File: config.mk
export PLATFORM = ihp-sg13g2
export DESIGN_NAME = motor_seq_ctrl
export DESIGN_NICKNAME = d
export VERILOG_FILES = /design/src/rtl/motor_pkg.sv /design/src/rtl/tick_gen.sv /design/src/rtl/motor_seq_ctrl.sv
export SDC_FILE = /design/constraint.sdc
export NUM_CORES = 1
export LEC_CHECK = 0
export ABC_AREA = 1
export ABC_CLOCK_PERIOD_IN_PS = 3300
export BUFFER_PORTS_ARGS = -buffer_cell sg13g2_buf_2
export CORE_ASPECT_RATIO = 0.75
export CORE_UTILIZATION = 60
export CTS_CLUSTER_SIZE = 4
export DETAILED_ROUTE_END_ITERATION = 10
export HOLD_SLACK_MARGIN = 0.03
export PLACE_DENSITY = 0.81
export SYNTH_ARGS = -nofsm -noshare
export SYNTH_HDL_FRONTEND = slang
export SYNTH_SLANG_ARGS = --single-unit
File: constraint.sdc
create_clock -name sclk -period 3.3 [get_ports sclk]
set_clock_uncertainty 0.05 [all_clocks]
set_input_delay 0.33 -clock sclk [delete_from_list [all_inputs] [get_ports sclk]]
set_output_delay 0.33 -clock sclk [all_outputs]
set_load 0.01 [all_outputs]
File: src/rtl/motor_pkg.sv
// Shared types and constants for the motor sequencer.
package motor_pkg;

    localparam int LEVEL_W = 3;
    localparam int DUR_W   = 16;

    localparam logic [LEVEL_W-1:0] MAX_LEVEL = 3'd7;

    // Sequencer phases; only IDLE is "not busy".
    typedef enum logic [2:0] {
        ST_IDLE      = 3'd0,
        ST_DEAD      = 3'd1,
        ST_RAMP_UP   = 3'd2,
        ST_RUN       = 3'd3,
        ST_RAMP_DOWN = 3'd4
    } motor_state_t;

endpackage

File: src/rtl/tick_gen.sv
// Timing tick prescaler: one-cycle tick every TICK_DIV clocks, restartable
// so that each sequencer phase begins on a fresh tick boundary.
module tick_gen #(
    parameter int TICK_DIV = 50_000
) (
    input  logic sclk,
    input  logic s_rst_n,
    input  logic clr,
    output logic tick
);

    localparam int CNT_W = (TICK_DIV > 1) ? $clog2(TICK_DIV) : 1;
    localparam logic [CNT_W-1:0] CNT_MAX = CNT_W'(TICK_DIV - 1);

    logic [CNT_W-1:0] cnt_q;
    logic [CNT_W-1:0] cnt_d;

    assign tick = (cnt_q == CNT_MAX);

    // Count 0..TICK_DIV-1, wrap after the tick, restart on clear.
    always_comb begin
        cnt_d = cnt_q + CNT_W'(1);
        if (clr || tick) begin
            cnt_d = '0;
        end
    end

    // Prescaler register.
    always_ff @(posedge sclk or negedge s_rst_n) begin
        if (!s_rst_n) begin
            cnt_q <= '0;
        end else begin
            cnt_q <= cnt_d;
        end
    end

endmodule

File: src/rtl/motor_seq_ctrl.sv
// Motion sequencer in front of the PWM generator: accepts one move at a
// time, inserts a coast period before reversing, ramps up, runs, ramps down.
// estop aborts any move on the next edge.
module motor_seq_ctrl
    import motor_pkg::*;
#(
    parameter int TICK_DIV   = 50_000,
    parameter int RAMP_TICKS = 100,
    parameter int DEAD_TICKS = 200
) (
    input  logic               sclk,
    input  logic               s_rst_n,
    input  logic               cmd_valid,
    output logic               cmd_ready,
    input  logic               cmd_dir,
    input  logic [LEVEL_W-1:0] cmd_level,
    input  logic [DUR_W-1:0]   cmd_dur,
    input  logic               estop,
    output logic               pwm_en,
    output logic               pwm_dir,
    output logic [LEVEL_W-1:0] pwm_level,
    output logic               busy,
    output logic               done
);

    localparam logic [DUR_W-1:0] RAMP_CMP = DUR_W'(RAMP_TICKS);
    localparam logic [DUR_W-1:0] DEAD_CMP = DUR_W'(DEAD_TICKS);

    motor_state_t state_q, state_d;

    logic [LEVEL_W-1:0] tgt_level_q, tgt_level_d;
    logic [DUR_W-1:0]   dur_q, dur_d;
    logic [DUR_W-1:0]   phase_q, phase_d;
    logic [LEVEL_W-1:0] level_q, level_d;
    logic               en_q, en_d;
    logic               dir_q, dir_d;
    logic               busy_q, busy_d;
    logic               done_q, done_d;

    logic               tick;
    logic               accept;
    logic               transition;
    logic               level_step;
    logic               phase_last;
    logic [DUR_W-1:0]   phase_cmp;
    logic [DUR_W:0]     phase_inc;
    logic [LEVEL_W-1:0] level_up;
    logic [LEVEL_W-1:0] level_dn;

    // Every phase restarts the prescaler so its length is a whole number of ticks.
    tick_gen #(
        .TICK_DIV (TICK_DIV)
    ) u_tick_gen (
        .sclk    (sclk),
        .s_rst_n (s_rst_n),
        .clr     (transition),
        .tick    (tick)
    );

    assign cmd_ready = (state_q == ST_IDLE) && !estop;
    assign accept    = cmd_valid && cmd_ready;

    assign transition = (state_d != state_q);
    assign level_up   = level_q + LEVEL_W'(1);
    assign level_dn   = (level_q == '0) ? '0 : level_q - LEVEL_W'(1);

    // The phase counter is compared against whichever length the current phase uses.
    always_comb begin
        phase_cmp = RAMP_CMP;
        case (state_q)
            ST_DEAD: phase_cmp = DEAD_CMP;
            ST_RUN:  phase_cmp = dur_q;
            default: phase_cmp = RAMP_CMP;
        endcase
    end

    // phase_last marks the tick that completes the current phase or level.
    assign phase_inc  = {1'b0, phase_q} + (DUR_W + 1)'(1);
    assign phase_last = tick && (phase_inc == {1'b0, phase_cmp});

    // Next-state and registered-output logic; estop overrides everything.
    always_comb begin
        state_d     = state_q;
        tgt_level_d = tgt_level_q;
        dur_d       = dur_q;
        level_d     = level_q;
        en_d        = en_q;
        dir_d       = dir_q;
        done_d      = 1'b0;
        level_step  = 1'b0;

        if (estop) begin
            state_d = ST_IDLE;
            level_d = '0;
            en_d    = 1'b0;
        end else begin
            case (state_q)
                ST_IDLE: begin
                    if (accept) begin
                        tgt_level_d = cmd_level;
                        dur_d       = cmd_dur;
                        level_d     = '0;
                        if (cmd_dir != dir_q) begin
                            // Reverse only while coasting.
                            state_d = ST_DEAD;
                            dir_d   = cmd_dir;
                            en_d    = 1'b0;
                        end else begin
                            state_d = ST_RAMP_UP;
                            en_d    = 1'b1;
                        end
                    end
                end
                ST_DEAD: begin
                    if (phase_last) begin
                        state_d = ST_RAMP_UP;
                        en_d    = 1'b1;
                    end
                end
                ST_RAMP_UP: begin
                    if (level_q == tgt_level_q) begin
                        // Only reachable on entry with a zero target.
                        state_d = ST_RUN;
                    end else if (phase_last && (level_q != MAX_LEVEL)) begin
                        level_step = 1'b1;
                        level_d    = level_up;
                        if (level_up == tgt_level_q) begin
                            state_d = ST_RUN;
                        end
                    end
                end
                ST_RUN: begin
                    if ((dur_q == '0) || phase_last) begin
                        // First ramp-down level starts as RUN ends.
                        state_d = ST_RAMP_DOWN;
                        level_d = level_dn;
                    end
                end
                ST_RAMP_DOWN: begin
                    if (phase_last) begin
                        if (level_q == '0) begin
                            state_d = ST_IDLE;
                            en_d    = 1'b0;
                            done_d  = 1'b1;
                        end else begin
                            level_step = 1'b1;
                            level_d    = level_dn;
                        end
                    end
                end
                default: begin
                    state_d = ST_IDLE;
                    level_d = '0;
                    en_d    = 1'b0;
                end
            endcase
        end

        busy_d = (state_d != ST_IDLE);
    end

    // Phase counter: counts ticks, clears per phase/level, saturates at its compare value.
    always_comb begin
        phase_d = phase_q;
        if (transition || level_step) begin
            phase_d = '0;
        end else if (tick && (phase_q != phase_cmp)) begin
            phase_d = phase_q + DUR_W'(1);
        end
    end

    // State, latched command, counters and registered outputs.
    always_ff @(posedge sclk or negedge s_rst_n) begin
        if (!s_rst_n) begin
            state_q     <= ST_IDLE;
            tgt_level_q <= '0;
            dur_q       <= '0;
            phase_q     <= '0;
            level_q     <= '0;
            en_q        <= 1'b0;
            dir_q       <= 1'b0;
            busy_q      <= 1'b0;
            done_q      <= 1'b0;
        end else begin
            state_q     <= state_d;
            tgt_level_q <= tgt_level_d;
            dur_q       <= dur_d;
            phase_q     <= phase_d;
            level_q     <= level_d;
            en_q        <= en_d;
            dir_q       <= dir_d;
            busy_q      <= busy_d;
            done_q      <= done_d;
        end
    end

    assign pwm_en    = en_q;
    assign pwm_dir   = dir_q;
    assign pwm_level = level_q;
    assign busy      = busy_q;
    assign done      = done_q;

endmodule

Word level (Yosys, flattened, before mapping). Cells that the tools add are included.

Bits in registers: 61. Input port bits: 24.

Add/sub/neg operators: 5. Equal/unequal tests: 22. Muxes and demuxes: 41. Bitwise gates (word level): 1. Reduce and logical (&&, ||, !) cells: 19.

Operators by type and width (count): 3-bit 2-to-1 mux (17); 16-bit 2-to-1 mux (3); 16-bit by 1-bit adder with 16-bit output (second input constant) (2); 16-bit one-hot mux with 2 select lines (1); 3-bit one-hot mux with 5 select lines (2); 3-bit != test (second input constant) (9); 16-bit by 1-bit adder with 17-bit output (second input constant) (1); 17-bit by 16-bit equality test with 1-bit output (1); 16-bit equality test (second input constant) (1); 16-bit zero test (1); 16-bit != test (1); 1-bit 2-to-1 mux (15); 7-bit AND reduction (1); 3-bit by 2-bit equality test with 1-bit output (second input constant) (2); 3-bit equality test (2); 3-bit zero test (2); 1-bit logical AND (5); 5-bit AND reduction (1); 1-bit one-hot mux with 4 select lines (1); 4-bit AND reduction (1); 3-bit by 1-bit adder with 3-bit output (second input constant) (1); 3-bit by 1-bit equality test with 1-bit output (second input constant) (1); 3-bit equality test (second input constant) (1); 1-bit logical OR (3); other kinds (13) (13).

Depth between registers and ports, before layout. Gate-level depths: netlist of run 1.

Depth in word-level cells: 12. Depth in mapped cells: 29. Depth with buffers taken out: 26.

By module. Synthesis of run 1 repeated with hierarchy kept, for this count alone.

Cells, all modules: 477. Area, all modules: 6785.8 sq um.

Modules (own cells, without submodules): motor_seq_ctrl (instances 1, cells each 393, area each 5434.1 sq um); tick_gen (instances 1, cells each 84, area each 1351.7 sq um).

Least setup slack after synthesis of run 1. No wires, ideal clock.

Kind: flip-flop to flip-flop. Start: reg phase_q[1]. End: reg phase_q[0]. Setup time: 0.118 ns. Data arrival time: 2.201 ns. Required time: 3.132 ns. Setup slack: 0.931 ns. Stages on the path, launching flop included: 24. Buffers on the path: 5. Period minus slack after synthesis: 2.369 ns. Path through: dfrbpq_1 -> buf_8 -> nand2_2 -> nor3_2 -> nand4_1 -> buf_4 -> nor3_2 -> nand4_1 -> nor3_2 -> nand3_1 -> buf_4 -> a21oi_2 -> nor2_2 -> nand2_2 -> nand3_1 -> nand2_2 -> nand2_2 -> nand2_1 -> nand2_2 -> nor2_2 -> nand3_1 -> buf_4 -> buf_8 -> nor2b_2.

Longest elaborated chain between the ends: 11. Elaborated cells between the ends (all ways): 23.

RTL lines: start, declared (line motor_seq_ctrl.sv:33) `logic [DUR_W-1:0] phase_q, phase_d;`; start signal, assigned (line motor_seq_ctrl.sv:188) `phase_q <= phase_d;`; 16-bit by 1-bit adder with 17-bit output (line motor_seq_ctrl.sv:78) `assign phase_inc = {1'b0, phase_q} + (DUR_W + 1)'(1);`; 17-bit by 16-bit equality test with 1-bit output (line motor_seq_ctrl.sv:79) `assign phase_last = tick && (phase_inc == {1'b0, phase_cmp});`; 1-bit logical AND (line motor_seq_ctrl.sv:79); 1-bit logical AND (line motor_seq_ctrl.sv:124) `end else if (phase_last && (level_q != MAX_LEVEL)) begin`; 3-bit 2-to-1 mux (line motor_seq_ctrl.sv:124); 3-bit 2-to-1 mux (line motor_seq_ctrl.sv:121) `if (level_q == tgt_level_q) begin`; 3-bit one-hot mux with 5 select lines (line motor_seq_ctrl.sv:97) `case (state_q)`; 3-bit 2-to-1 mux (line motor_seq_ctrl.sv:92) `if (estop) begin`; 3-bit != test (line motor_seq_ctrl.sv:63) `assign transition = (state_d != state_q);`; 1-bit logical OR (line motor_seq_ctrl.sv:165) `if (transition || level_step) begin`; 16-bit 2-to-1 mux or 2-bit nonzero test (tied branches).

Parallel ways exist; a longest one is shown, timed or not. A chain may end at the register's enable or synchronous reset.

Worst setup path in the final report of run 1.
Start: reg phase_q[0]. End: reg phase_q[5].

The elaborated chain is that of the path after synthesis.

==> impl_metrics.csv, run 1 <==
group,metric,value,unit
cts,clk_pin_slew,30,ps
global_routing,grt_pass1_wl,21.4,mm
floorplan,io_pins,32,
critical_path,r2r_cells,20,
route,drc_errors,0,
route,wl_per_cell,23.3,um
timing,rsz0062_at_grt,"no",
final_layout,layout_common_cells,"101 x nand2_1, 61 x dfrbpq_1, 60 x inv_1, 44 x nor2_1, 41 x xnor2_1",
global_routing,grt_overflow,0,
critical_path,critical_path_arrival,3150,ps
synthesis,muxShareOfSynthArea,4.53,%
critical_path,reg2reg_from,"phase_q[0]",
min_path,hold_end,"dur_q[9]",
synthesis,yosysTopAreaCellShare,41.4,%
status,run_status,"complete, but fails checks",
critical_path,regToRegSetupSlack,310,ps
placement,post_dp_cell_area,7420,um^2
synthesis,syn-cell-area,7220,um^2
cts,cts_resized,0,
final_layout,nFillCells,580,
synthesis,synth_compound_area_share,4.98,%
floorplan,core,11500,um^2
final_layout,diodes,0,
pwr,peakVddDrop,5.38,mV
synthesis,synth_cell_types,32,
timing,relSlewSlack,86.3,%
placement,hpwlAfterDp,10.3,mm
cts,clkLatencyLatePin,340,ps
route,drt-initial-drc-count,173,
route,finalWirelength,13.1,mm
critical_path,cp_max_fo,7,
floorplan,nWellTaps,0,
timing,fmax,0.334,GHz
synthesis,synth_comb_area_leader,"simple AND/OR/NAND/NOR gates",
synthesis,seq_area_frac_synth,41.4,%
final_layout,layout_commonest_cell,"nand2_1",
final_layout,area_growth,8.65,%
timing,worstMarginPinSlew,345,ps
timing,fin_crit_sh,90.6,%
synthesis,synth_xor_area_share,10.1,%
synthesis,ys_ff_latch,61,
synthesis,synthTopCellsByArea,"dfrbpq_1 41%, nand2_1 10%, xnor2_1 8.2%",
timing,setup_tns,0,ps
floorplan,die_w,162,um
floorplan,start_util,63.0,%
cts,htreeDepth,4,
timing,drv_fanout,1,
route,vias,3448,
route,viasPerCell,6.16,
min_path,hold_path_depth,3,
cts,cts_tree,"done",
final_layout,drive_above_1_share,13.2,%
critical_path,cp-start-kind,"flop",
placement,finalWeightedCongestion,0.524,
final_layout,num-nets-final,583,
timing,period_needed,2990,ps
synthesis,synth_area_leader_cell,"dfrbpq_1",
global_routing,track_usage,8.77,%
flow_run,drv_cap,0,
pwr,p_total,0.00211,W
timing,hold_slack,120,ps
pwr,power_density,269,nW/um^2
min_path,worstHoldStart,"cmd_dur[9]",
floorplan,fp.dieH,130,um
floorplan,dieArea,21000,um^2
min_path,min_path_type,"in -> reg",
timing,setup_violations,0,
synthesis,postSynthAreaPerCell,14.3,um^2
final_layout,fin_area,7840,um^2
timing,hold_viol_final,0,
critical_path,timing.rr.end,"phase_q[5]",
critical_path,cp-startpoint,"phase_q[0]",
synthesis,synthFlopType,"dfrbpq_1",
global_routing,grt_max_degree,17,
cts,clock_sinks,61,
floorplan,row_count,24,
synthesis,syn_inst,505,
timing,drv_slew,0,
pwr,p_leak,268,nW
critical_path,end_kind,"flop",
cts,cts-buffers-inserted,17,
route,dr.pass1.iters,4,
route,ant_nets,0,
global_routing,antenna_found_initial,0,
critical_path,worstPathRequired,3460,ps
cts,cts.root.buffer_cell,"buf_4",
global_routing,grt_pass1_vias,3639,
placement,io_buffers,31,
synthesis,synth-simple-area-share,31.7,%
synthesis,syn_nets,529,
status,violations,"max-fanout violations",
cts,clock_path_buffers,2,
critical_path,criticalPathCategory,"reg -> reg",
synthesis,yosys_warnings,1,
power by group:
group | internal [W] | total, W | switching, W
logic | 0.000140 | 0.000324 | 0.000184
clock network | 0.000368 | 0.000580 | 0.000212
registers | 0.00115 | 0.00121 | 0.0000581
total | 0.00166 | 0.00211 | 0.000454
logic make-up after synthesis:
family / count (synthesis)
AO/OA/AOI/OAI: 37
XOR/XNOR: 50
buffers and inverters: 74
flip-flops: 61
multiplexers: 18
AND/OR/NAND/NOR: 265
metrics by stage:
step,setup WS [ps],util [%],std cells
final,310,68.5,560
after global routing,62.0,68.5,560
after CTS,264,68.3,558
after detailed placement,292,64.7,538
after global placement,424,64.7,538
after floorplan,931,-,505
worst max path at each step:
stage,slack (ps),end
after global placement,420,phase_q[5]
after detailed placement,290,phase_q[6]
final,310,phase_q[5]
after CTS,260,phase_q[3]
after floorplan,930,phase_q[0]
after global routing,60,phase_q[6]
layout make-up:
| type | instances | area (um^2) | area share [%] |
|---|---|---|---|
| Clock buffer | 17 | 392 | 5.00 |
| Clock inverter | 3 | 16.3 | 0.208 |
| Inverter | 57 | 310 | 3.96 |
| Multi-Input combinational cell | 370 | 3700 | 47.2 |
| Sequential cell | 61 | 2990 | 38.1 |
| Timing Repair Buffer | 52 | 435 | 5.55 |
cells in the mapped netlist (all sizes together) (5+ instances only):
library cell / count
nand2b: 5
dfrbpq: 61
nand3: 22
xor2: 9
nor4: 11
mux2: 18
nor3: 11
buf: 17
nand2: 109
o21ai: 16
inv: 57
nor2b: 37
nor2: 47
xnor2: 41
a21oi: 16
nand4: 15
registers in the layout (all words and copies together), names as in the netlist:
register	cells
pwm_en	1
phase_q	16
pwm_dir	1
busy	1
tgt_level_q	3
state_q	3
pwm_level	3
u_tick_gen.cnt_q	16
done	1
dur_q	16
critical path: stages, from the launching register on:
cell      delay (ps)
dfrbpq_1         270
nand2_2           80
nor3_2           140
nand4_1          230
nor3_2           200
nand4_1          150
buf_2            120
nor3_2           120
nand3_1          220
a21oi_2          150
nor2_2            60
nand2_2           60
nand3_1          160
nand2_2           90
nand2_2           80
nand2_1           60
nand2_2           50
nor2_2            80
nand3_1          170
buf_1            220
nor2b_1           80
layer usage:
layer	global-route usage, %	share of wire, %	wire, um
Metal2	19.2	46	6070
Metal3	15.9	49	6450
Metal4	0.233	4.2	547
Metal5	0	0	0
repair_timing:
action,CTS,global route
endpoints found under the setup margin,0,23
setup buffers,0,2
hold buffers,0,0
(Power assumes the default switching activity.)
==> run 2: changes to the inputs <==
CORE_ASPECT_RATIO = not set   (was 0.75)
==> impl_metrics.csv, run 2 (synthesis gave the netlist of run 1 again) <==
group,metric,value,unit
floorplan,nWellTaps,0,
critical_path,cp-start-kind,"flop",
cts,clk_pin_slew,30,ps
placement,io_buffers,31,
flow_run,drv_cap,0,
pwr,p_int,0.00167,W
critical_path,cp-startpoint,"phase_q[0]",
timing,setup_tns,0,ps
cts,clock_path_buffers,2,
status,violations,"max-fanout violations",
timing,hold_viol_final,0,
final_layout,layout_commonest_cell,"nand2_1",
critical_path,end_kind,"flop",
min_path,hold_path_depth,3,
timing,period_needed,2990,ps
timing,hold_slack,125,ps
critical_path,regToRegSetupSlack,310,ps
final_layout,area_growth,9.08,%
min_path,min_path_type,"in -> reg",
pwr,p_leak,269,nW
global_routing,grt_max_degree,17,
global_routing,grt_pass1_vias,3527,
final_layout,instances_no_fill,563,
status,run_status,"complete, but fails checks",
route,route.metal4.wl,643,um
final_layout,largestRegisters,"dur_q: 16 flops, phase_q: 16 flops, u_tick_gen.cnt_q: 16 flops",
cts,clock_sinks,61,
critical_path,r2r_cells,19,
critical_path,reg2reg_from,"phase_q[0]",
pwr,p_comb_share,15.8,%
cts,clkLatencyLatePin,330,ps
critical_path,crit_path_frequent_cell,"nand2_2",
route,finalWirelength,12.8,mm
global_routing,antenna_found_initial,0,
route,vias,3509,
pwr,peakVddDrop,5.09,mV
timing,drv_slew,0,
final_layout,drive_above_1_share,13.3,%
route,drc_errors,0,
critical_path,path_cells,"nand2_2 -> nor3_2 -> nand4_1 -> nor3_2 -> nand4_1 -> nor3_2 -> nand3_1 -> a21oi_2 -> nor2_2 -> nand2_2 -> nand3_1 -> nand2_2 -> nand2_2 -> nand2_1 -> nand2_2 -> nor2_2 -> nand3_1 -> buf_1 -> nor2b_1",
pwr,power_frac_clock,27.1,%
floorplan,io_pins,32,
floorplan,dieArea,20900,um^2
min_path,hold_end,"dur_q[2]",
timing,setup_violations,0,
pwr,p_switching,0.000445,W
final_layout,layout_common_cells,"101 x nand2_1, 61 x dfrbpq_1, 60 x inv_1, 43 x nor2_1, 41 x xnor2_1",
floorplan,core,11500,um^2
timing,worstMarginPinSlew,318,ps
timing,fmax,0.335,GHz
floorplan,die_w,145,um
route,viasPerCell,6.23,
pwr,power_density,268,nW/um^2
critical_path,criticalPathCategory,"reg -> reg",
final_layout,multiInputGateArea,3700,um^2
cts,cts_tree,"done",
pwr,switching_share,21.0,%
cts,htreeDepth,4,
floorplan,fp.dieH,145,um
timing,fin_crit_sh,90.6,%
critical_path,slowest_stage,"nand4_1",
route,dr.pass1.iters,5,
placement,hpwlAfterDp,10.1,mm
final_layout,seq_area,2990,um^2
route,metal2Wirelength,6.46,mm
route,wl_per_cell,22.7,um
critical_path,critical_path_arrival,3140,ps
route,ant_nets,0,
timing,relSlewSlack,87.3,%
cts,cts-buffers-inserted,17,
timing,rsz0062_at_grt,"no",
critical_path,cp_max_fo,8,
critical_path,worstPathRequired,3450,ps
final_layout,nFillCells,586,
pwr,p_seq_share,57.1,%
critical_path,timing.rr.end,"phase_q[7]",
critical_path,critical_path.max_stage_delay,290,ps
global_routing,track_usage,8.66,%
floorplan,row_count,28,
placement,finalWeightedCongestion,0.489,
min_path,worstHoldStart,"cmd_dur[2]",
placement,dp_cells,538,
route,drt-initial-drc-count,290,
global_routing,grt_overflow,0,
final_layout,num-nets-final,586,
floorplan,start_util,62.6,%
cts,cts.root.buffer_cell,"buf_4",
final_layout,diodes,0,
timing,drv_fanout,1,
global_routing,grt_pass1_wl,21.2,mm
route,routed-wl-metal3,5.66,mm
[run 2: cell count changes in the layout (fill, tap and decap cells not counted), sizes merged]
| cell | before | now |
|---|---|---|
| buf | 69 | 72 |
[run 2: through the flow]
step / util (%) / setup slack [ps] / total power [W] / instance area, um^2
after floorplan: - / 931 / 0.00146 / 7220
after global placement: 64.3 / 329 / 0.00152 / 7420
after detailed placement: 64.3 / 284 / 0.00153 / 7420
after CTS: 67.8 / 232 / 0.00211 / 7820
after global routing: 68.3 / 34.1 / 0.00221 / 7870
final: 68.3 / 311 / 0.00211 / 7870
[run 2: worst max-delay path by stage]
| stage | end | cells past startpoint | slack, ps |
|---|---|---|---|
| 6_report | phase_q[7] | 19 | 310 |
| 5_1_grt | phase_q[7] | 19 | 30 |
| 4_1_cts | u_tick_gen.cnt_q[10] | 24 | 230 |
| 3_5_place_dp | u_tick_gen.cnt_q[10] | 19 | 280 |
| 3_3_place_gp | u_tick_gen.cnt_q[10] | 24 | 330 |
| 2_1_floorplan | phase_q[0] | 23 | 930 |
[run 2: metal layers]
metal,up-vias,global-route usage [%],share of wire [%]
Metal1,1781,-,-
Metal2,1590,22.1,51
Metal3,138,13.4,44
Metal4,0,0.131,5.0
Metal5,-,0,0
[run 2: final cells by class]
cell class | count | share of cell area, %
sequential | 61 | 38.0
timing repair buffer | 55 | 5.88
clock buffer | 17 | 4.98
clock inverter | 3 | 0.207
inverter | 57 | 3.94
multi-input combinational | 370 | 47.0
[run 2: power groups by stage]
stage / sequential [W] / clock, W / combinational (W)
after detailed placement: 0.00122 / 0 / 0.000312
after CTS: 0.00121 / 0.000584 / 0.000317
after global placement: 0.00121 / 0 / 0.000307
after global routing: 0.00122 / 0.000619 / 0.000371
final: 0.00121 / 0.000573 / 0.000335
after floorplan: 0.00120 / 0 / 0.000260
[run 2: critical path: cells and delay by family (launching register included)]
family	cells	cell delay, ps
compound gates	1	150
buf+inv	1	220
flops	1	270
simple gates	17	2170
[run 2: what timing repair did]
item,CTS,global route
hold buffers,0,0
endpoints found under the hold margin,0,0
setup buffers,0,5
setup endpoints to repair,0,7
gates resized for setup,0,1
==> run 3: changes to the inputs <==
ABC_CLOCK_PERIOD_IN_PS = 3400   (was 3300)
clock period = 3.4 ns   (was 3.3 ns; I/O delays follow)
==> impl_metrics.csv, run 3 (synthesis gave the netlist of run 1 again) <==
group,metric,value,unit
critical_path,cp-startpoint,"phase_q[0]",
final_layout,layout_commonest_cell,"nand2_1",
timing,setup_tns,0,ps
pwr,p_total,0.00205,W
min_path,min_path_type,"in -> reg",
final_layout,layout_common_cells,"101 x nand2_1, 61 x dfrbpq_1, 60 x inv_1, 44 x nor2_1, 41 x xnor2_1",
critical_path,cp_num_buf_inv,2,
final_layout,instances_no_fill,563,
floorplan,die_w,145,um
status,violations,"max-fanout violations",
route,ant_nets,0,
timing,fmax,0.337,GHz
critical_path,criticalPathCategory,"reg -> reg",
cts,holdBufCountCts,0,
timing,worstMarginPinSlew,394,ps
floorplan,dieArea,20900,um^2
final_layout,area_growth,9.05,%
cts,cts-buffers-inserted,17,
critical_path,critical_path.max_stage_delay,260,ps
cts,clock_path_buffers,2,
timing,drv_slew,0,
global_routing,track_usage,8.64,%
timing,hold_viol_final,0,
cts,cts_tree,"done",
placement,finalWeightedCongestion,0.500,
cts,clock_sinks,61,
timing,relSlewSlack,84.3,%
timing,rsz0062_at_grt,"no",
critical_path,cp_top_family,"simple AND/OR/NAND/NOR gates",
floorplan,io_pins,32,
pwr,power_density,261,nW/um^2
final_layout,multiInputGateArea,3700,um^2
route,drc_errors,0,
global_routing,grt_max_degree,17,
pwr,peakVddDrop,5.74,mV
status,run_status,"complete, but fails checks",
critical_path,cp-start-kind,"flop",
critical_path,end_kind,"flop",
route,dr.pass1.iters,4,
timing,setup_violations,0,
placement,dp_cells,537,
global_routing,grt_overflow,0,
cts,clk_pin_slew,30,ps
final_layout,seq_area,2990,um^2
final_layout,num-nets-final,586,
critical_path,cp_max_fo,8,
route,wl_per_cell,23.2,um
pwr,p_leak,274,nW
critical_path,slowest_stage,"dfrbpq_1",
route,finalWirelength,13.0,mm
floorplan,fp.dieH,145,um
placement,hpwlAfterDp,10.1,mm
global_routing,antenna_found_initial,0,
cts,clkLatencyLatePin,340,ps
critical_path,path_cells,"nand2_2 -> nor3_2 -> nand4_1 -> buf_1 -> nor3_2 -> nand2_1 -> nor2_1 -> xnor2_1 -> nor2_1 -> nor2b_1 -> nand2_1 -> nor2_2 -> nand2_2 -> nand2_1 -> nand2_1 -> nand2_1 -> nand2_1 -> xnor2_1 -> nor2_2 -> nand3_1 -> buf_1 -> nor2b_1",
placement,io_buffers,31,
floorplan,nWellTaps,0,
floorplan,core,11500,um^2
critical_path,crit_path_frequent_cell,"nand2_1",
route,viasPerCell,6.17,
floorplan,start_util,62.6,%
critical_path,worstPathRequired,3560,ps
final_layout,drive_above_1_share,13.3,%
critical_path,critical_path_arrival,3130,ps
global_routing,grt_pass1_wl,20.9,mm
final_layout,diodes,0,
route,drt-initial-drc-count,254,
flow_run,drv_cap,0,
timing,drv_fanout,1,
global_routing,grt_pass1_vias,3345,
critical_path,reg2reg_from,"phase_q[0]",
timing,period_needed,2970,ps
final_layout,largestRegisters,"dur_q: 16 flops, phase_q: 16 flops, u_tick_gen.cnt_q: 16 flops",
route,vias,3476,
final_layout,nFillCells,569,
cts,cts.root.buffer_cell,"buf_4",
floorplan,row_count,28,
cts,htreeDepth,4,
min_path,worstHoldStart,"cmd_dur[9]",
timing,fin_crit_sh,87.3,%
## run 3: changes by cell type in the layout (fill, tap and decap cells not counted)
| cell | delta |
|---|---|
| nor2_2 | -1 |
| buf_1 | -1 |
| buf_2 | +1 |
| nor2_1 | +1 |
## run 3: stage by stage
step	util [%]	area, um^2	hold WS (ps)	worst slack (ps)
2_1_floorplan	-	7220	240	1030
3_3_place_gp	64.2	7410	234	409
3_5_place_dp	64.2	7410	236	296
4_1_cts	67.8	7820	106	271
5_1_grt	68.2	7870	88.8	52.4
6_report	68.2	7870	119	431
## run 3: final cells by class
class | instances | area share (%)
clock inverter | 3 | 0.208
clock buffer | 17 | 4.98
inverter | 57 | 3.94
sequential | 61 | 38.0
timing repair buffer | 55 | 5.90
multi-input combinational | 370 | 47.0
## run 3: path summary, 6_finish.rpt
check | end | slack [ps] | cells after the start
setup / recovery | phase_q[9] | 430 | 22
hold / removal | dur_q[9] | 120 | 3
setup reg to reg | phase_q[9] | 430 | 22
hold reg to reg | pwm_en | 240 | 2
max in group asynchronous | phase_q[11] | 2440 | 4
min in group asynchronous | u_tick_gen.cnt_q[3] | 170 | 1
## run 3: worst min-delay path: stages
cell     delay [ps]
buf_2            60
nand2_1          40
o21ai_1          40
## run 3: power breakdown
part | internal [W] | switching [W]
registers | 0.00112 | 0.0000584
clock network | 0.000357 | 0.000205
logic | 0.000144 | 0.000174
total | 0.00162 | 0.000438
## run 3: timing repair
item / 4_1_cts / 5_1_grt
setup buffers: 0 / 6
resized for setup: 0 / 0
setup endpoints to repair: 0 / 15
## run 3: metal layers
layer   wire length, um  global-route usage (%)  part of all wire (%)  vias to the layer above
Metal4              815                   0.480                   6.2                        6
Metal3             5640                    13.5                    43                      161
Metal2             6530                    21.7                    50                     1528
Metal5               51                       0                  0.39                        -
Metal1                -                       -                     -                     1781
